File: src/rtl/ham8b_pkg.sv
// Purpose : shared constants, FSM state type and Hamming 12/8 encode function.
// Latency : n/a (package only).
// Backpressure: n/a.
//
// Codeword positions 1..12 map to code[11..0]:
//   P1 P2 D1 P3 D2 D3 D4 P4 D5 D6 D7 D8, even parity, D1 = data[7].
package ham8b_pkg;

    localparam int HAM8B_CODE_W = 12;
    localparam int HAM8B_DATA_W = 8;

    typedef enum logic [1:0] {
        IDLE  = 2'd0,
        START = 2'd1,
        DATA  = 2'd2,
        STOP  = 2'd3
    } ham8b_state_t;

    function automatic logic [HAM8B_CODE_W-1:0] ham8b_encode(input logic [HAM8B_DATA_W-1:0] data);
        logic d1, d2, d3, d4, d5, d6, d7, d8;
        logic p1, p2, p3, p4;
        d1 = data[7];
        d2 = data[6];
        d3 = data[5];
        d4 = data[4];
        d5 = data[3];
        d6 = data[2];
        d7 = data[1];
        d8 = data[0];
        p1 = d1 ^ d2 ^ d4 ^ d5 ^ d7;
        p2 = d1 ^ d3 ^ d4 ^ d6 ^ d7;
        p3 = d2 ^ d3 ^ d4 ^ d8;
        p4 = d5 ^ d6 ^ d7 ^ d8;
        return {p1, p2, d1, p3, d2, d3, d4, p4, d5, d6, d7, d8};
    endfunction

endpackage

File: src/rtl/ham8b_encoder.sv
// Purpose : combinational 8-bit to 12-bit even-parity Hamming encoder.
// Latency : 0 cycles (pure combinational).
// Backpressure: none; output follows input.
//
// Ports:
//   i_data  [7:0]  payload byte, i_data[7] = D1
//   o_code  [11:0] codeword, o_code[11] = position 1
module ham8b_encoder
    import ham8b_pkg::*;
(
    input  logic [HAM8B_DATA_W-1:0] i_data,
    output logic [HAM8B_CODE_W-1:0] o_code
);

    assign o_code = ham8b_encode(i_data);

endmodule

File: src/rtl/ham8b_ser_tx.sv
// Purpose : accept a byte, encode to a Hamming 12/8 codeword, register it and send it
//           as a start bit, 12 code bits MSB first and a stop bit on a UART-like line.
// Latency : codeword, code_valid pulse and start bit appear the cycle after the transfer;
//           a frame lasts 14*BIT_DIV cycles.
// Backpressure: data_ready is high only in IDLE; data_valid is ignored while a frame is sent.
//
// Ports:
//   clk, rst_n              clock, asynchronous active-low reset
//   data_in/valid/ready     byte input handshake
//   code_out, code_valid    last codeword, one-cycle update pulse
//   tx_out, tx_busy         serial line (idle high), frame-in-progress flag
//   err_inj, err_pos        single-bit error injection, only with HAM8B_ERR_INJ_EN defined
module ham8b_ser_tx
    import ham8b_pkg::*;
#(
    parameter int BIT_DIV = 4
)(
    input  logic                    clk,
    input  logic                    rst_n,
    input  logic [HAM8B_DATA_W-1:0] data_in,
    input  logic                    data_valid,
    output logic                    data_ready,
    output logic [HAM8B_CODE_W-1:0] code_out,
    output logic                    code_valid,
    output logic                    tx_out,
`ifdef HAM8B_ERR_INJ_EN
    output logic                    tx_busy,
    input  logic                    err_inj,
    input  logic [3:0]              err_pos
`else
    output logic                    tx_busy
`endif
);

    localparam int                DIV_W    = $clog2(BIT_DIV + 1);
    localparam logic [DIV_W-1:0] DIV_LAST = DIV_W'(BIT_DIV - 1);
    localparam logic [DIV_W-1:0] DIV_ONE  = DIV_W'(1);

    ham8b_state_t            r_state;
    logic                    r_ready;
    logic [HAM8B_CODE_W-1:0] r_code;
    logic                    r_code_vld;
    logic                    r_tx;
    logic                    r_busy;
    logic [DIV_W-1:0]        r_div;
    logic [3:0]              r_bit_idx;

    logic [HAM8B_CODE_W-1:0] w_enc;
    logic [HAM8B_CODE_W-1:0] w_err_mask;
    logic [HAM8B_CODE_W-1:0] w_code;
    logic                    w_div_done;

    ham8b_encoder u_enc (
        .i_data (data_in),
        .o_code (w_enc)
    );

`ifdef HAM8B_ERR_INJ_EN
    // Position p lives at code bit 12-p; positions outside 1..12 leave the word clean.
    assign w_err_mask = (err_inj && (err_pos >= 4'd1) && (err_pos <= 4'd12))
                      ? (12'b1 << (4'd12 - err_pos)) : '0;
`else
    assign w_err_mask = '0;
`endif

    assign w_code     = w_enc ^ w_err_mask;
    assign w_div_done = (r_div == DIV_LAST);

    always_ff @(posedge clk or negedge rst_n) begin
        if (!rst_n) begin
            r_state    <= IDLE;
            r_ready    <= 1'b1;
            r_code     <= '0;
            r_code_vld <= 1'b0;
            r_tx       <= 1'b1;
            r_busy     <= 1'b0;
            r_div      <= '0;
            r_bit_idx  <= '0;
        end else begin
            r_code_vld <= 1'b0;
            case (r_state)
                IDLE: begin
                    if (data_valid && r_ready) begin
                        r_code     <= w_code;
                        r_code_vld <= 1'b1;
                        r_tx       <= 1'b0;
                        r_busy     <= 1'b1;
                        r_ready    <= 1'b0;
                        r_div      <= '0;
                        r_state    <= START;
                    end
                end
                START: begin
                    if (w_div_done) begin
                        r_div     <= '0;
                        r_bit_idx <= 4'd11;
                        r_tx      <= r_code[11];
                        r_state   <= DATA;
                    end else begin
                        r_div <= r_div + DIV_ONE;
                    end
                end
                DATA: begin
                    // r_code is stable for the whole frame, so it is serialized in place.
                    if (w_div_done) begin
                        r_div <= '0;
                        if (r_bit_idx == 4'd0) begin
                            r_tx    <= 1'b1;
                            r_state <= STOP;
                        end else begin
                            r_bit_idx <= r_bit_idx - 4'd1;
                            r_tx      <= r_code[r_bit_idx - 4'd1];
                        end
                    end else begin
                        r_div <= r_div + DIV_ONE;
                    end
                end
                STOP: begin
                    if (w_div_done) begin
                        r_div   <= '0;
                        r_busy  <= 1'b0;
                        r_ready <= 1'b1;
                        r_state <= IDLE;
                    end else begin
                        r_div <= r_div + DIV_ONE;
                    end
                end
                default: r_state <= IDLE;
            endcase
        end
    end

    assign data_ready = r_ready;
    assign code_out   = r_code;
    assign code_valid = r_code_vld;
    assign tx_out     = r_tx;
    assign tx_busy    = r_busy;

endmodule
File: config.mk
export PLATFORM = ihp-sg13g2
export DESIGN_NAME = ham8b_ser_tx
export DESIGN_NICKNAME = d
export VERILOG_FILES = /design/src/rtl/ham8b_pkg.sv /design/src/rtl/ham8b_encoder.sv /design/src/rtl/ham8b_ser_tx.sv
export SDC_FILE = /design/constraint.sdc
export NUM_CORES = 1
export LEC_CHECK = 0
export ABC_CLOCK_PERIOD_IN_PS = 2500
export BUFFER_PORTS_ARGS = -buffer_cell sg13g2_buf_4
export CORE_ASPECT_RATIO = 1.75
export CORE_MARGIN = 18
export CORE_UTILIZATION = 30
export CTS_CLUSTER_DIAMETER = 60
export DETAILED_ROUTE_END_ITERATION = 6
export PLACE_DENSITY = 0.56
export SLEW_MARGIN = 20
export SYNTH_ARGS = -nofsm -noshare
export SYNTH_HDL_FRONTEND = slang
export SYNTH_HIERARCHICAL = 1
export SYNTH_SLANG_ARGS = --single-unit
File: constraint.sdc
create_clock -name clk -period 2.5 [get_ports clk]
set_input_delay 0.25 -clock clk [delete_from_list [all_inputs] [get_ports clk]]
set_output_delay 0.25 -clock clk [all_outputs]
set_load 0.03 [all_outputs]
Yosys cells after proc, flatten, opt, wreduce, memory -nomap -nowiden --
Index checks and enable logic that the tools add are counted.
Operators by class: eq/ne operators 10, $lt $le $gt $ge 1, bitwise logic cells 14, $add $sub $neg 2, mux-type cells 27, reduce and logical (&&, ||, !) cells 12
Operator list (count):
- $xor A1 B1 Y1 | 14
- $mux W4 | 3
- $ne A2 B2 Y1 const B | 6
- $mux W1 | 10
- $mux W2 | 5
- $pmux W2 S4 | 1
- $pmux W4 S2 | 1
- $reduce_and A4 Y1 | 2
- $mux W3 | 2
- $pmux W3 S2 | 1
- $lt A4 B5 Y1 const B | 1
- $reduce_and A5 Y1 | 1
- $bmux W1 S4 | 1
- $eq A2 B2 Y1 const B | 2
- $logic_not A4 Y1 | 1
- $pmux W1 S2 | 2
- $reduce_bool A2 Y1 | 2
- $sub A4 B1 Y4 const B | 1
- $add A3 B1 Y3 const B | 1
- $eq A3 B2 Y1 const B | 1
- $pmux W1 S3 | 1
- $reduce_and A3 Y1 | 1
- $reduce_bool A3 Y1 | 1
- $reduce_or A3 Y1 | 1
- 4 further kinds | 4
Storage, ports and cells: word-level logic and storage cells 74, input bits 11, flip-flop bits (word level) 25, output and inout bits 16

Longest topological paths before layout --
Gate-level depths: netlist (run 1).
depth after elaboration 6, depth in mapped cells 8, gate-level depth less buffers 5

Modules after synthesis --
The synthesis (run 1) kept the hierarchy.
Modules (own cells, without submodules):
- ham8b_ser_tx | area an instance 2474.7 um2, cells each 136, times used 1, seq. area each 1224.7 um2
- ham8b_encoder | area an instance 232.2 um2, cells each 20, times used 1, seq. area each 0.0 um2

Worst setup path after synthesis (run 1) --
Ideal clock, no wire load.
path type reg-to-reg, start point register r_state[1], end point register r_code[2] (netlist: code_out[2]), data arrival time 0.774 ns, required time 2.377 ns, buffers on the path 3, library setup time 0.123 ns, clock period less this slack 0.897 ns, stages on the path, launching flop included 8, slack 1.603 ns, cells stage by stage dfrbpq_1 > buf_16 > inv_8 > nand2_2 > nor3_2 > buf_8 > buf_16 > mux2_1
Between the ends: longest elaborated chain between the ends 2
Ends and longest elaborated chain:
- from (decl) | line ham8b_ser_tx.sv:39 | ham8b_state_t r_state;
- from (signal assigned) | line ham8b_ser_tx.sv:71 | r_state <= IDLE;
- from (signal assigned) | line ham8b_ser_tx.sv:90 | r_state <= START;
- from (signal assigned) | line ham8b_ser_tx.sv:98 | r_state <= DATA;
- $logic_not A2 Y1 | line ham8b_ser_tx.sv:81 | case (r_state)
- $reduce_and A2 Y1 (no line)
- to (signal assigned) | line ham8b_ser_tx.sv:84 | r_code <= w_code;
- to (decl) | line ham8b_ser_tx.sv:41 | logic [HAM8B_CODE_W-1:0] r_code;
Every way passes these cells. A chain may end at the register's enable or synchronous reset.

Worst setup path after layout (run 1) --
start point register r_state[1], end point register r_code[8] (netlist: code_out[8])
The elaborated chain is that of the path after synthesis.

==> qor.txt, run 1 <==
Number of hold buffers added after CTS - 0
R2R Path End - code_out[8]$_DFFE_PN0P_
Post-synthesis xor/xnor area fraction - 7.507%
Crit path max-delay cell type - buf_1
Final Power - 731.1 uW
Pleak - 0.3803 uW
Critical Path End - code_out[8]$_DFFE_PN0P_
Final hold slack - 0.2330 ns
First-pass GRT wire length - 7.819 mm
Dominant cell type by area after synthesis - dfrbpq_1
Sequential cell fraction of total power - 72.4%
Required time worst endpoint - 2.58 ns
Post-CTS Resized - 0
NetSw - 106.1 uW
Power Internal - 624.6 uW
Max FO, Critical Path - 8
Clock sinks - 25
Vias - 1108
Critical setup path kind - flop to flop
Fill count - 602
Number of global-route vias before repair - 1199
Ant diodes - 0
Most common cell after layout, fill and taps aside - buf_4
Initial antenna violation count - 0
Metal3 wire length - 1.655 mm
Clock-pin slew on the worst setup and hold paths - 0.05 ns
Commonest non-fill, non-tap cells in the layout - buf_4 (31), dfrbpq_1 (25), o21ai_1 (18), buf_1 (14), nor2_1 (11)
DRT Wirelength - 4.876 mm
IO Count - 27
Final setup vio count - 0
Final min period - 1.288 ns
CP arrival - 1.37 ns
Number of buffers created by CTS - 5
Element type at the critical path start - flop
Wire per inst - 26.07 um
Hold crit path type - input port to flop
Fmax achieved - 776.2 MHz
Pre-CTS setup slack - 1.157 ns
Die area - 17430 sq um
Drt first-iter violations - 70
Register bit total from synthesis - 25
Worst vdd ir - 1.392 mV
Largest family of logic cells by synthesized area - simple AND/OR/NAND/NOR gates
Area delta synth->final - 11.53%
Die height - 161.7 um
Synth Warn # - 4
Std-Cell Rows - 33
R2R Setup Slk - 1.21 ns
Final Max Tran Viols - 0
Gr ovfl total - 0
Die width - 107.8 um
Top cells by area, synth - dfrbpq_1 (45%), o21ai_1 (6.0%), xnor2_1 (5.4%), mux2_2 (5.2%), buf_16 (3.4%)
Clock latency on the worst-skew pair - 0.19 ns
Slew Limit Headroom - 91.24%
Critical Path Start - r_state[1]$_DFFE_PN0P_
Min setup slack post-route - 1.212 ns
Netlist cell types - 31
Worst Skew - 0.003249 ns
Combinational Power Share - 4.7%
Crit-path max cell delay - 0.25 ns
Share of layout cells above drive strength 1 - 22.46%
FF-to-FF path depth - 6
Drt pass-1 iters - 4
DRC viols - 0
DRT antenna net count - 0
WL Metal2 - 3.097 mm
Crit share post-route - 51.53%
Reg2reg start - r_state[1]$_DFFE_PN0P_
H-tree depth - 2
Slew @ Worst Pin - 0.2196 ns
Endpoint class of the critical path - flop
Post-synthesis compound-gate area fraction - 13.00%
Fin Setup TNS - 0 ns
CP Cell Sequence - inv_8, nand2_2, nor3_2, buf_1, buf_1, mux2_2
RSZ-0062 raised after global routing - false
Mux share of post-synthesis cell area - 7.842%
Seq/Total Area, Yosys - 45.24%
Largest net degree at the start of global routing - 9
Cell mode on critical path - buf_1
Ys flop type - dfrbpq_1
IO buf count - 26
Final count of hold timing violations - 0
Metal4 routed WL - 123 um
Tap cells - 0
Simple-gate portion of the synthesized area - 14.88%
Count of nets after finishing - 197
Pins over their fanout limit - 0
Routability cong. - 0.4921
Seq. cell area - 1225 sq um
Fin util - 33.84%
Clock share of power - 22.9%
Via/cell ratio - 5.925
Total core area - 8921 sq um
Post-CTS Setup Bufs - 0
Post-Syn Area - 2707 sq um
Syn Inst Count - 156
Cell Pwr Density - 242.2 nW/um^2
Max_cap viols - 0
Mean Syn Cell Area - 17.35 sq um
Initial core utilization - 30.34%
Switching Share - 14.51%
Status - completed
Syn_nets - 167
Total GRT Usage - 4.216%
Root Driver - buf_4
Detail Placement HPWL - 4.025 mm
TritonCTS clock tree - built
Footprint of the multi-input gates - 1170 sq um
Post-synth top area share - 45.24%
CTS Buffer Depth - 2
## worst min-delay path by stage
| stage | endpoint | slack [ns] | cells after the start | from |
|---|---|---|---|---|
| after floorplan | r_div[2]$_DFFE_PN0P_ | 0.25 | 2 | r_div[2]$_DFFE_PN0P_ |
| after global placement | r_div[2]$_DFFE_PN0P_ | 0.28 | 2 | r_div[2]$_DFFE_PN0P_ |
| after detailed placement | code_valid$_DFF_PN0_ | 0.27 | 1 | r_state[0]$_DFFE_PN0P_ |
| after CTS | code_out[1]$_DFFE_PN0P_ | 0.23 | 3 | data_in[1] |
| after global routing | code_out[1]$_DFFE_PN0P_ | 0.22 | 3 | data_in[1] |
| final | code_out[1]$_DFFE_PN0P_ | 0.23 | 3 | data_in[1] |
## registers in the layout (all words and copies together) (netlist names)
name	flops
r_bit_idx	4
code_out	12
r_div	3
code_valid	1
tx_out	1
tx_busy	1
data_ready	1
r_state	2
## metal layers
layer,global-route usage (%),part of all wire (%),vias to the layer above
Metal5,0,0,-
Metal3,5.124,34,19
Metal1,-,-,605
Metal2,12.42,64,484
Metal4,0,2.5,0
## logic make-up (layout without fill, tap and decap cells)
logic type	Yosys count	count (layout)
buffers and inverters	25	56
muxes	11	11
AOI/OAI and AO/OA	35	35
DFF	25	25
xor gates and xnor gates	14	14
and+or+nand+nor	46	46
## cells in the mapped netlist (2+ instances only)
master / n
nor2b_1: 4
o21ai_1: 18
nand2b_1: 7
buf_1: 9
mux2_1: 4
nand3b_1: 2
inv_1: 7
a22oi_1: 5
or2_1: 2
buf_16: 2
nor2_1: 11
mux2_2: 7
xnor2_1: 10
xor2_1: 4
and2_1: 2
buf_4: 3
a21o_1: 4
dfrbpq_1: 25
buf_8: 2
nand3_1: 3
a221oi_1: 2
nand2_1: 9
a21oi_1: 6
## area by class of cell
class	count	share of cell area, %
Sequential cell	25	40.56
Multi-Input combinational cell	106	38.76
Timing Repair Buffer	40	15.87
Clock buffer	5	2.404
Inverter	8	1.863
Clock inverter	3	0.5409
## stage by stage
| step | std cells | area (sq um) |
|---|---|---|
| floorplan | 156 | 2707 |
| global placement | 179 | 2930 |
| detailed placement | 179 | 2930 |
| CTS | 187 | 3019 |
| global route | 187 | 3019 |
| finish | 187 | 3019 |
## worst max-delay path, delay by kind of cell (launching register included)
kind / cells / cell delay [ns]
buffers and inverters: 3 / 0.52
DFF: 1 / 0.23
muxes: 1 / 0.23
and+or+nand+nor: 2 / 0.19
## power by group through the flow
stage	Sequential (uW)	Clock, uW	Combinational (uW)
finish	529	167	34.5
global route	528	184	37.5
CTS	529	172	34.8
detailed placement	537	0	34.8
global placement	537	0	34.4
floorplan	537	0	17.4
(Power assumes the default switching activity.)
==> run 2, diff against run 1 <==
--- a/config.mk
+++ b/config.mk
@@ -5,7 +5,7 @@
 export SDC_FILE = /design/constraint.sdc
 export NUM_CORES = 1
 export LEC_CHECK = 0
-export ABC_CLOCK_PERIOD_IN_PS = 2500
+export ABC_CLOCK_PERIOD_IN_PS = 1200
 export BUFFER_PORTS_ARGS = -buffer_cell sg13g2_buf_4
 export CORE_ASPECT_RATIO = 1.75
 export CORE_MARGIN = 18
==> constraint.sdc (replaced) <==
create_clock -name clk -period 1.2 [get_ports clk]
set_input_delay 0.12 -clock clk [delete_from_list [all_inputs] [get_ports clk]]
set_output_delay 0.12 -clock clk [all_outputs]
set_load 0.03 [all_outputs]
==> run 2 against run 1 <==
Compared with the run above: via count shrank 1.2%; register-to-register slack lost 1.1 ns; wire length shrank 0.31%; critical endpoint is now tx_out$_DFFE_PN1P_; largest cell class unchanged.
==> qor.txt, run 2 (synthesis results as in run 1) <==
Cell mode on critical path - a221oi_1
Placed Cells incl. Taps - 181
Slew @ Worst Pin - 0.2740 ns
Area delta synth->final - 12.80%
Largest net degree at the start of global routing - 9
DRT Wirelength - 4.861 mm
Slew Limit Headroom - 89.07%
DRC viols - 0
H-tree depth - 2
Wire per inst - 25.72 um
Number of buffers created by CTS - 5
Commonest non-fill, non-tap cells in the layout - buf_4 (31), dfrbpq_1 (25), o21ai_1 (18), buf_1 (13), nor2_1 (11)
Non-Filler Instances - 189
Fmax achieved - 942.1 MHz
Root Driver - buf_4
Crit share post-route - 88.46%
TritonCTS clock tree - built
Pins over their fanout limit - 0
Worst Skew - 0.01033 ns
Die width - 107.8 um
Hold Path Depth - 3
Ant diodes - 0
Count of nets after finishing - 199
Drt pass-1 iters - 4
Fill count - 585
R2R Setup Slk - 0.14 ns
Initial core utilization - 30.34%
Critical Path End - tx_out$_DFFE_PN1P_
Tap cells - 0
Reg2reg start - r_state[1]$_DFFE_PN0P_
Initial antenna violation count - 0
Detail Placement HPWL - 4.000 mm
Clock-pin slew on the worst setup and hold paths - 0.05 ns
Post-route cell area - 3054 sq um
Crit path depth - 6
CP arrival - 1.13 ns
WP buf/inv - 1
Critical setup path kind - flop to flop
Gr ovfl total - 0
Die area - 17430 sq um
Crit path max-delay cell type - dfrbpq_1
RSZ-0062 raised after global routing - false
Number of global-route vias before repair - 1129
Final setup vio count - 0
Max FO, Critical Path - 8
Crit-path max cell delay - 0.25 ns
IO buf count - 26
Pleak - 0.3833 uW
DP Area - 2963 sq um
CP Cell Sequence - buf_2, nand2b_1, a221oi_1, nand3_1, a21oi_1, a221oi_1
Cell Pwr Density - 498.8 nW/um^2
Clock latency on the worst-skew pair - 0.19 ns
Std-Cell Rows - 33
FF-to-FF path depth - 6
CTS Buffer Depth - 2
Total GRT Usage - 4.257%
Critical Path Start - r_state[1]$_DFFE_PN0P_
Drt first-iter violations - 71
First-pass GRT wire length - 7.905 mm
Final min period - 1.061 ns
Routability cong. - 0.4861
Fin Setup TNS - 0 ns
DRT antenna net count - 0
IO Count - 27
Final Max Tran Viols - 0
Final count of hold timing violations - 0
Vias - 1095
Max FFs per register - 12
Endpoint class of the critical path - flop
Required time worst endpoint - 1.27 ns
Most common cell after layout, fill and taps aside - buf_4
CP delay by family, top - compound AO/OA/AOI/OAI gates
Max_cap viols - 0
Clock sinks - 25
Share of layout cells above drive strength 1 - 23.81%
Worst vdd ir - 3.939 mV
Status - completed
Element type at the critical path start - flop
R2R Path End - tx_out$_DFFE_PN1P_
Die height - 161.7 um
Total core area - 8921 sq um
Via/cell ratio - 5.794
Hold crit path type - input port to flop
## run 2: worst min-delay path, delay by kind of cell
kind	cells	cell delay (ns)
AND/OR/NAND/NOR	1	0.03
buffers and inverters	1	0.07
AO/OA/AOI/OAI	1	0.04
## run 2: worst min path at each step
stage                              end            startpoint
6_report       code_out[1]$_DFFE_PN0P_            data_in[1]
5_1_grt        code_out[1]$_DFFE_PN0P_            data_in[1]
4_1_cts        code_out[1]$_DFFE_PN0P_            data_in[1]
3_5_place_dp      r_div[2]$_DFFE_PN0P_  r_div[2]$_DFFE_PN0P_
3_3_place_gp      r_div[2]$_DFFE_PN0P_  r_div[2]$_DFFE_PN0P_
2_1_floorplan  code_out[0]$_DFFE_PN0P_                 rst_n
## run 2: metrics by stage
stage	power, uW	hold slack [ns]	setup WS [ns]	utilization (%)
3_3_place_gp	1190	0.2713	0.1075	33.21
5_1_grt	1571	0.09926	0.03382	34.23
3_5_place_dp	1190	0.2728	0.1074	33.21
2_1_floorplan	1155	0.2170	0.3031	-
4_1_cts	1536	0.08865	0.07976	34.21
6_report	1523	0.09274	0.1385	34.23
## run 2: layout make-up
cell class / instances / area, sq um / share of cell area (%)
flip-flops and latches: 25 / 1225 / 40.11
multi-input cells: 106 / 1170 / 38.32
repair buffers: 42 / 513.5 / 16.82
clock buffers: 5 / 72.58 / 2.377
inverters: 8 / 56.25 / 1.842
clock inverters: 3 / 16.33 / 0.5348
## run 2: what timing repair did
item | 4_1_cts | 5_1_grt
gates resized for setup | 0 | 1
hold buffers | 0 | 0
setup buffers | 0 | 0
endpoints found under the hold margin | 0 | 0
setup endpoints to repair | 0 | 1
## run 2: routing by layer
layer | vias up | global-route usage (%) | wire (um) | share of wire (%)
Metal3 | 23 | 5.124 | 1616 | 33
Metal1 | 602 | - | - | -
Metal4 | 0 | 0.1596 | 177 | 3.6
Metal5 | - | 0 | 0 | 0
Metal2 | 470 | 12.45 | 3068 | 63
## run 2: where the power goes
| part | internal, uW | total (uW) | switching (uW) |
|---|---|---|---|
| Combinational | 36.9 | 71.1 | 34.2 |
| Sequential | 1100 | 1100 | 0 |
| Clock | 162 | 350 | 187 |
==> run 3, diff against run 2 <==
--- a/config.mk
+++ b/config.mk
@@ -5,7 +5,7 @@
 export SDC_FILE = /design/constraint.sdc
 export NUM_CORES = 1
 export LEC_CHECK = 0
-export ABC_CLOCK_PERIOD_IN_PS = 1200
+export ABC_CLOCK_PERIOD_IN_PS = 1150
 export BUFFER_PORTS_ARGS = -buffer_cell sg13g2_buf_4
 export CORE_ASPECT_RATIO = 1.75
 export CORE_MARGIN = 18
==> constraint.sdc (replaced) <==
create_clock -name clk -period 1.15 [get_ports clk]
set_input_delay 0.115 -clock clk [delete_from_list [all_inputs] [get_ports clk]]
set_output_delay 0.115 -clock clk [all_outputs]
set_load 0.03 [all_outputs]
==> run 3 against run 2 <==
Compared with the run above: non-clock buffer count increased by 1; first-iteration DRC count increased by 45%; sequential cell count unchanged; die area unchanged; critical endpoint unchanged.
==> qor.txt, run 3 (synthesis results as in run 1) <==
Number of global-route vias before repair - 1163
First-pass GRT wire length - 7.545 mm
Hold Path Depth - 3
Ant diodes - 0
Die width - 107.8 um
Final min period - 1.104 ns
Worst vdd ir - 7.517 mV
Initial core utilization - 30.34%
IO Count - 27
Reg2reg start - r_state[1]$_DFFE_PN0P_
Seq. cell area - 1225 sq um
Metal4 routed WL - 133 um
IO buf count - 26
Footprint of the multi-input gates - 1170 sq um
Critical setup path kind - flop to flop
Post-CTS Setup Bufs - 0
Total core area - 8921 sq um
Final count of hold timing violations - 0
Drt pass-1 iters - 4
Most common cell after layout, fill and taps aside - buf_4
Final Max Tran Viols - 0
Metal3 wire length - 1.643 mm
Cell Pwr Density - 514.3 nW/um^2
R2R Setup Slk - 0.05 ns
Non-Filler Instances - 190
DRC viols - 0
Fill count - 588
Fin Setup TNS - 0 ns
CP arrival - 1.17 ns
Clock-pin slew on the worst setup and hold paths - 0.05 ns
Endpoint class of the critical path - flop
Gr ovfl total - 0
WHS Endpoint - code_out[1]$_DFFE_PN0P_
Wire per inst - 25.02 um
Routability cong. - 0.4802
Detail Placement HPWL - 3.898 mm
DP Area - 2970 sq um
Initial antenna violation count - 0
Max FO, Critical Path - 8
Largest net degree at the start of global routing - 9
Root Driver - buf_4
Clock sinks - 25
Final Power - 1575 uW
Post-route cell area - 3063 sq um
Area delta synth->final - 13.14%
Crit share post-route - 95.99%
Final setup vio count - 0
DRT Wirelength - 4.753 mm
Fmax achieved - 905.9 MHz
Max FFs per register - 12
Slew @ Worst Pin - 0.2877 ns
WL Metal2 - 2.977 mm
Status - completed
R2R Path End - tx_out$_DFFE_PN1P_
Std-Cell Rows - 33
Slew Limit Headroom - 88.53%
Tap cells - 0
TritonCTS clock tree - built
Share of layout cells above drive strength 1 - 24.21%
DRT antenna net count - 0
Clock latency on the worst-skew pair - 0.19 ns
FF-to-FF path depth - 6
Number of buffers created by CTS - 5
Count of nets after finishing - 200
Pins over their fanout limit - 0
Number of hold buffers added after CTS - 0
Placed Cells incl. Taps - 182
Vias - 1116
H-tree depth - 2
Required time worst endpoint - 1.22 ns
Hold crit path type - input port to flop
CTS Buffer Depth - 2
Pleak - 0.3807 uW
Fin util - 34.33%
Die height - 161.7 um
Via/cell ratio - 5.874
Total GRT Usage - 4.120%
Drt first-iter violations - 103
Max_cap viols - 0
Commonest non-fill, non-tap cells in the layout - buf_4 (31), dfrbpq_1 (25), o21ai_1 (18), buf_1 (13), nor2_1 (11)
Die area - 17430 sq um
Element type at the critical path start - flop
RSZ-0062 raised after global routing - false
HP Start - data_in[1]
Worst Skew - 0.005772 ns
-- run 3: cell types whose count changed in the layout (fill, tap and decap cells not counted) --
| cell | delta |
|---|---|
| buf_2 | +1 |
-- run 3: critical path, stage by stage, from the launching register on --
cell,delay (ns)
dfrbpq_1,0.24
buf_2,0.16
nand2b_1,0.11
a221oi_1,0.14
nand3_1,0.10
a21oi_1,0.13
a221oi_1,0.10
-- run 3: how the worst max path moves through the flow --
stage,depth (start not counted),startpoint,to
after floorplan,7,r_state[1]$_DFFE_PN0P_,code_out[2]$_DFFE_PN0P_
after global placement,6,r_state[1]$_DFFE_PN0P_,tx_out$_DFFE_PN1P_
after detailed placement,6,r_state[1]$_DFFE_PN0P_,tx_out$_DFFE_PN1P_
after CTS,6,r_state[1]$_DFFE_PN0P_,tx_out$_DFFE_PN1P_
after global routing,6,r_state[1]$_DFFE_PN0P_,tx_out$_DFFE_PN1P_
final,6,r_state[1]$_DFFE_PN0P_,tx_out$_DFFE_PN1P_
-- run 3: cell type report --
class                           count  share of cell area, %
Sequential cell                    25                  39.99
Multi-Input combinational cell    106                  38.21
Timing Repair Buffer               43                  17.06
Clock buffer                        5                  2.370
Inverter                            8                  1.836
Clock inverter                      3                 0.5332
-- run 3: through the flow --
step,hold slack [ns],setup WS (ns)
6_report,0.09264,0.04614
5_1_grt,0.08281,0.001518
4_1_cts,0.08754,0.009253
3_5_place_dp,0.2684,0.01917
3_3_place_gp,0.2758,-0.02012
2_1_floorplan,0.2120,0.2531
-- run 3: layer usage --
| metal | global-route usage [%] | vias up | share of wire [%] |
|---|---|---|---|
| Metal4 | 0 | 0 | 2.8 |
| Metal2 | 12.26 | 477 | 63 |
| Metal3 | 4.908 | 28 | 35 |
| Metal5 | 0 | - | 0 |
| Metal1 | - | 611 | - |
-- run 3: timing repair --
action	in CTS	in global routing
hold endpoints to repair	0	0
endpoints found under the setup margin	0	2
gates resized for setup	0	2
-- run 3: where the power goes --
part / switching [uW] / internal (uW)
sequential: 0 / 1150
clock: 180 / 168
combinational: 35.9 / 38.5
total: 216 / 1360
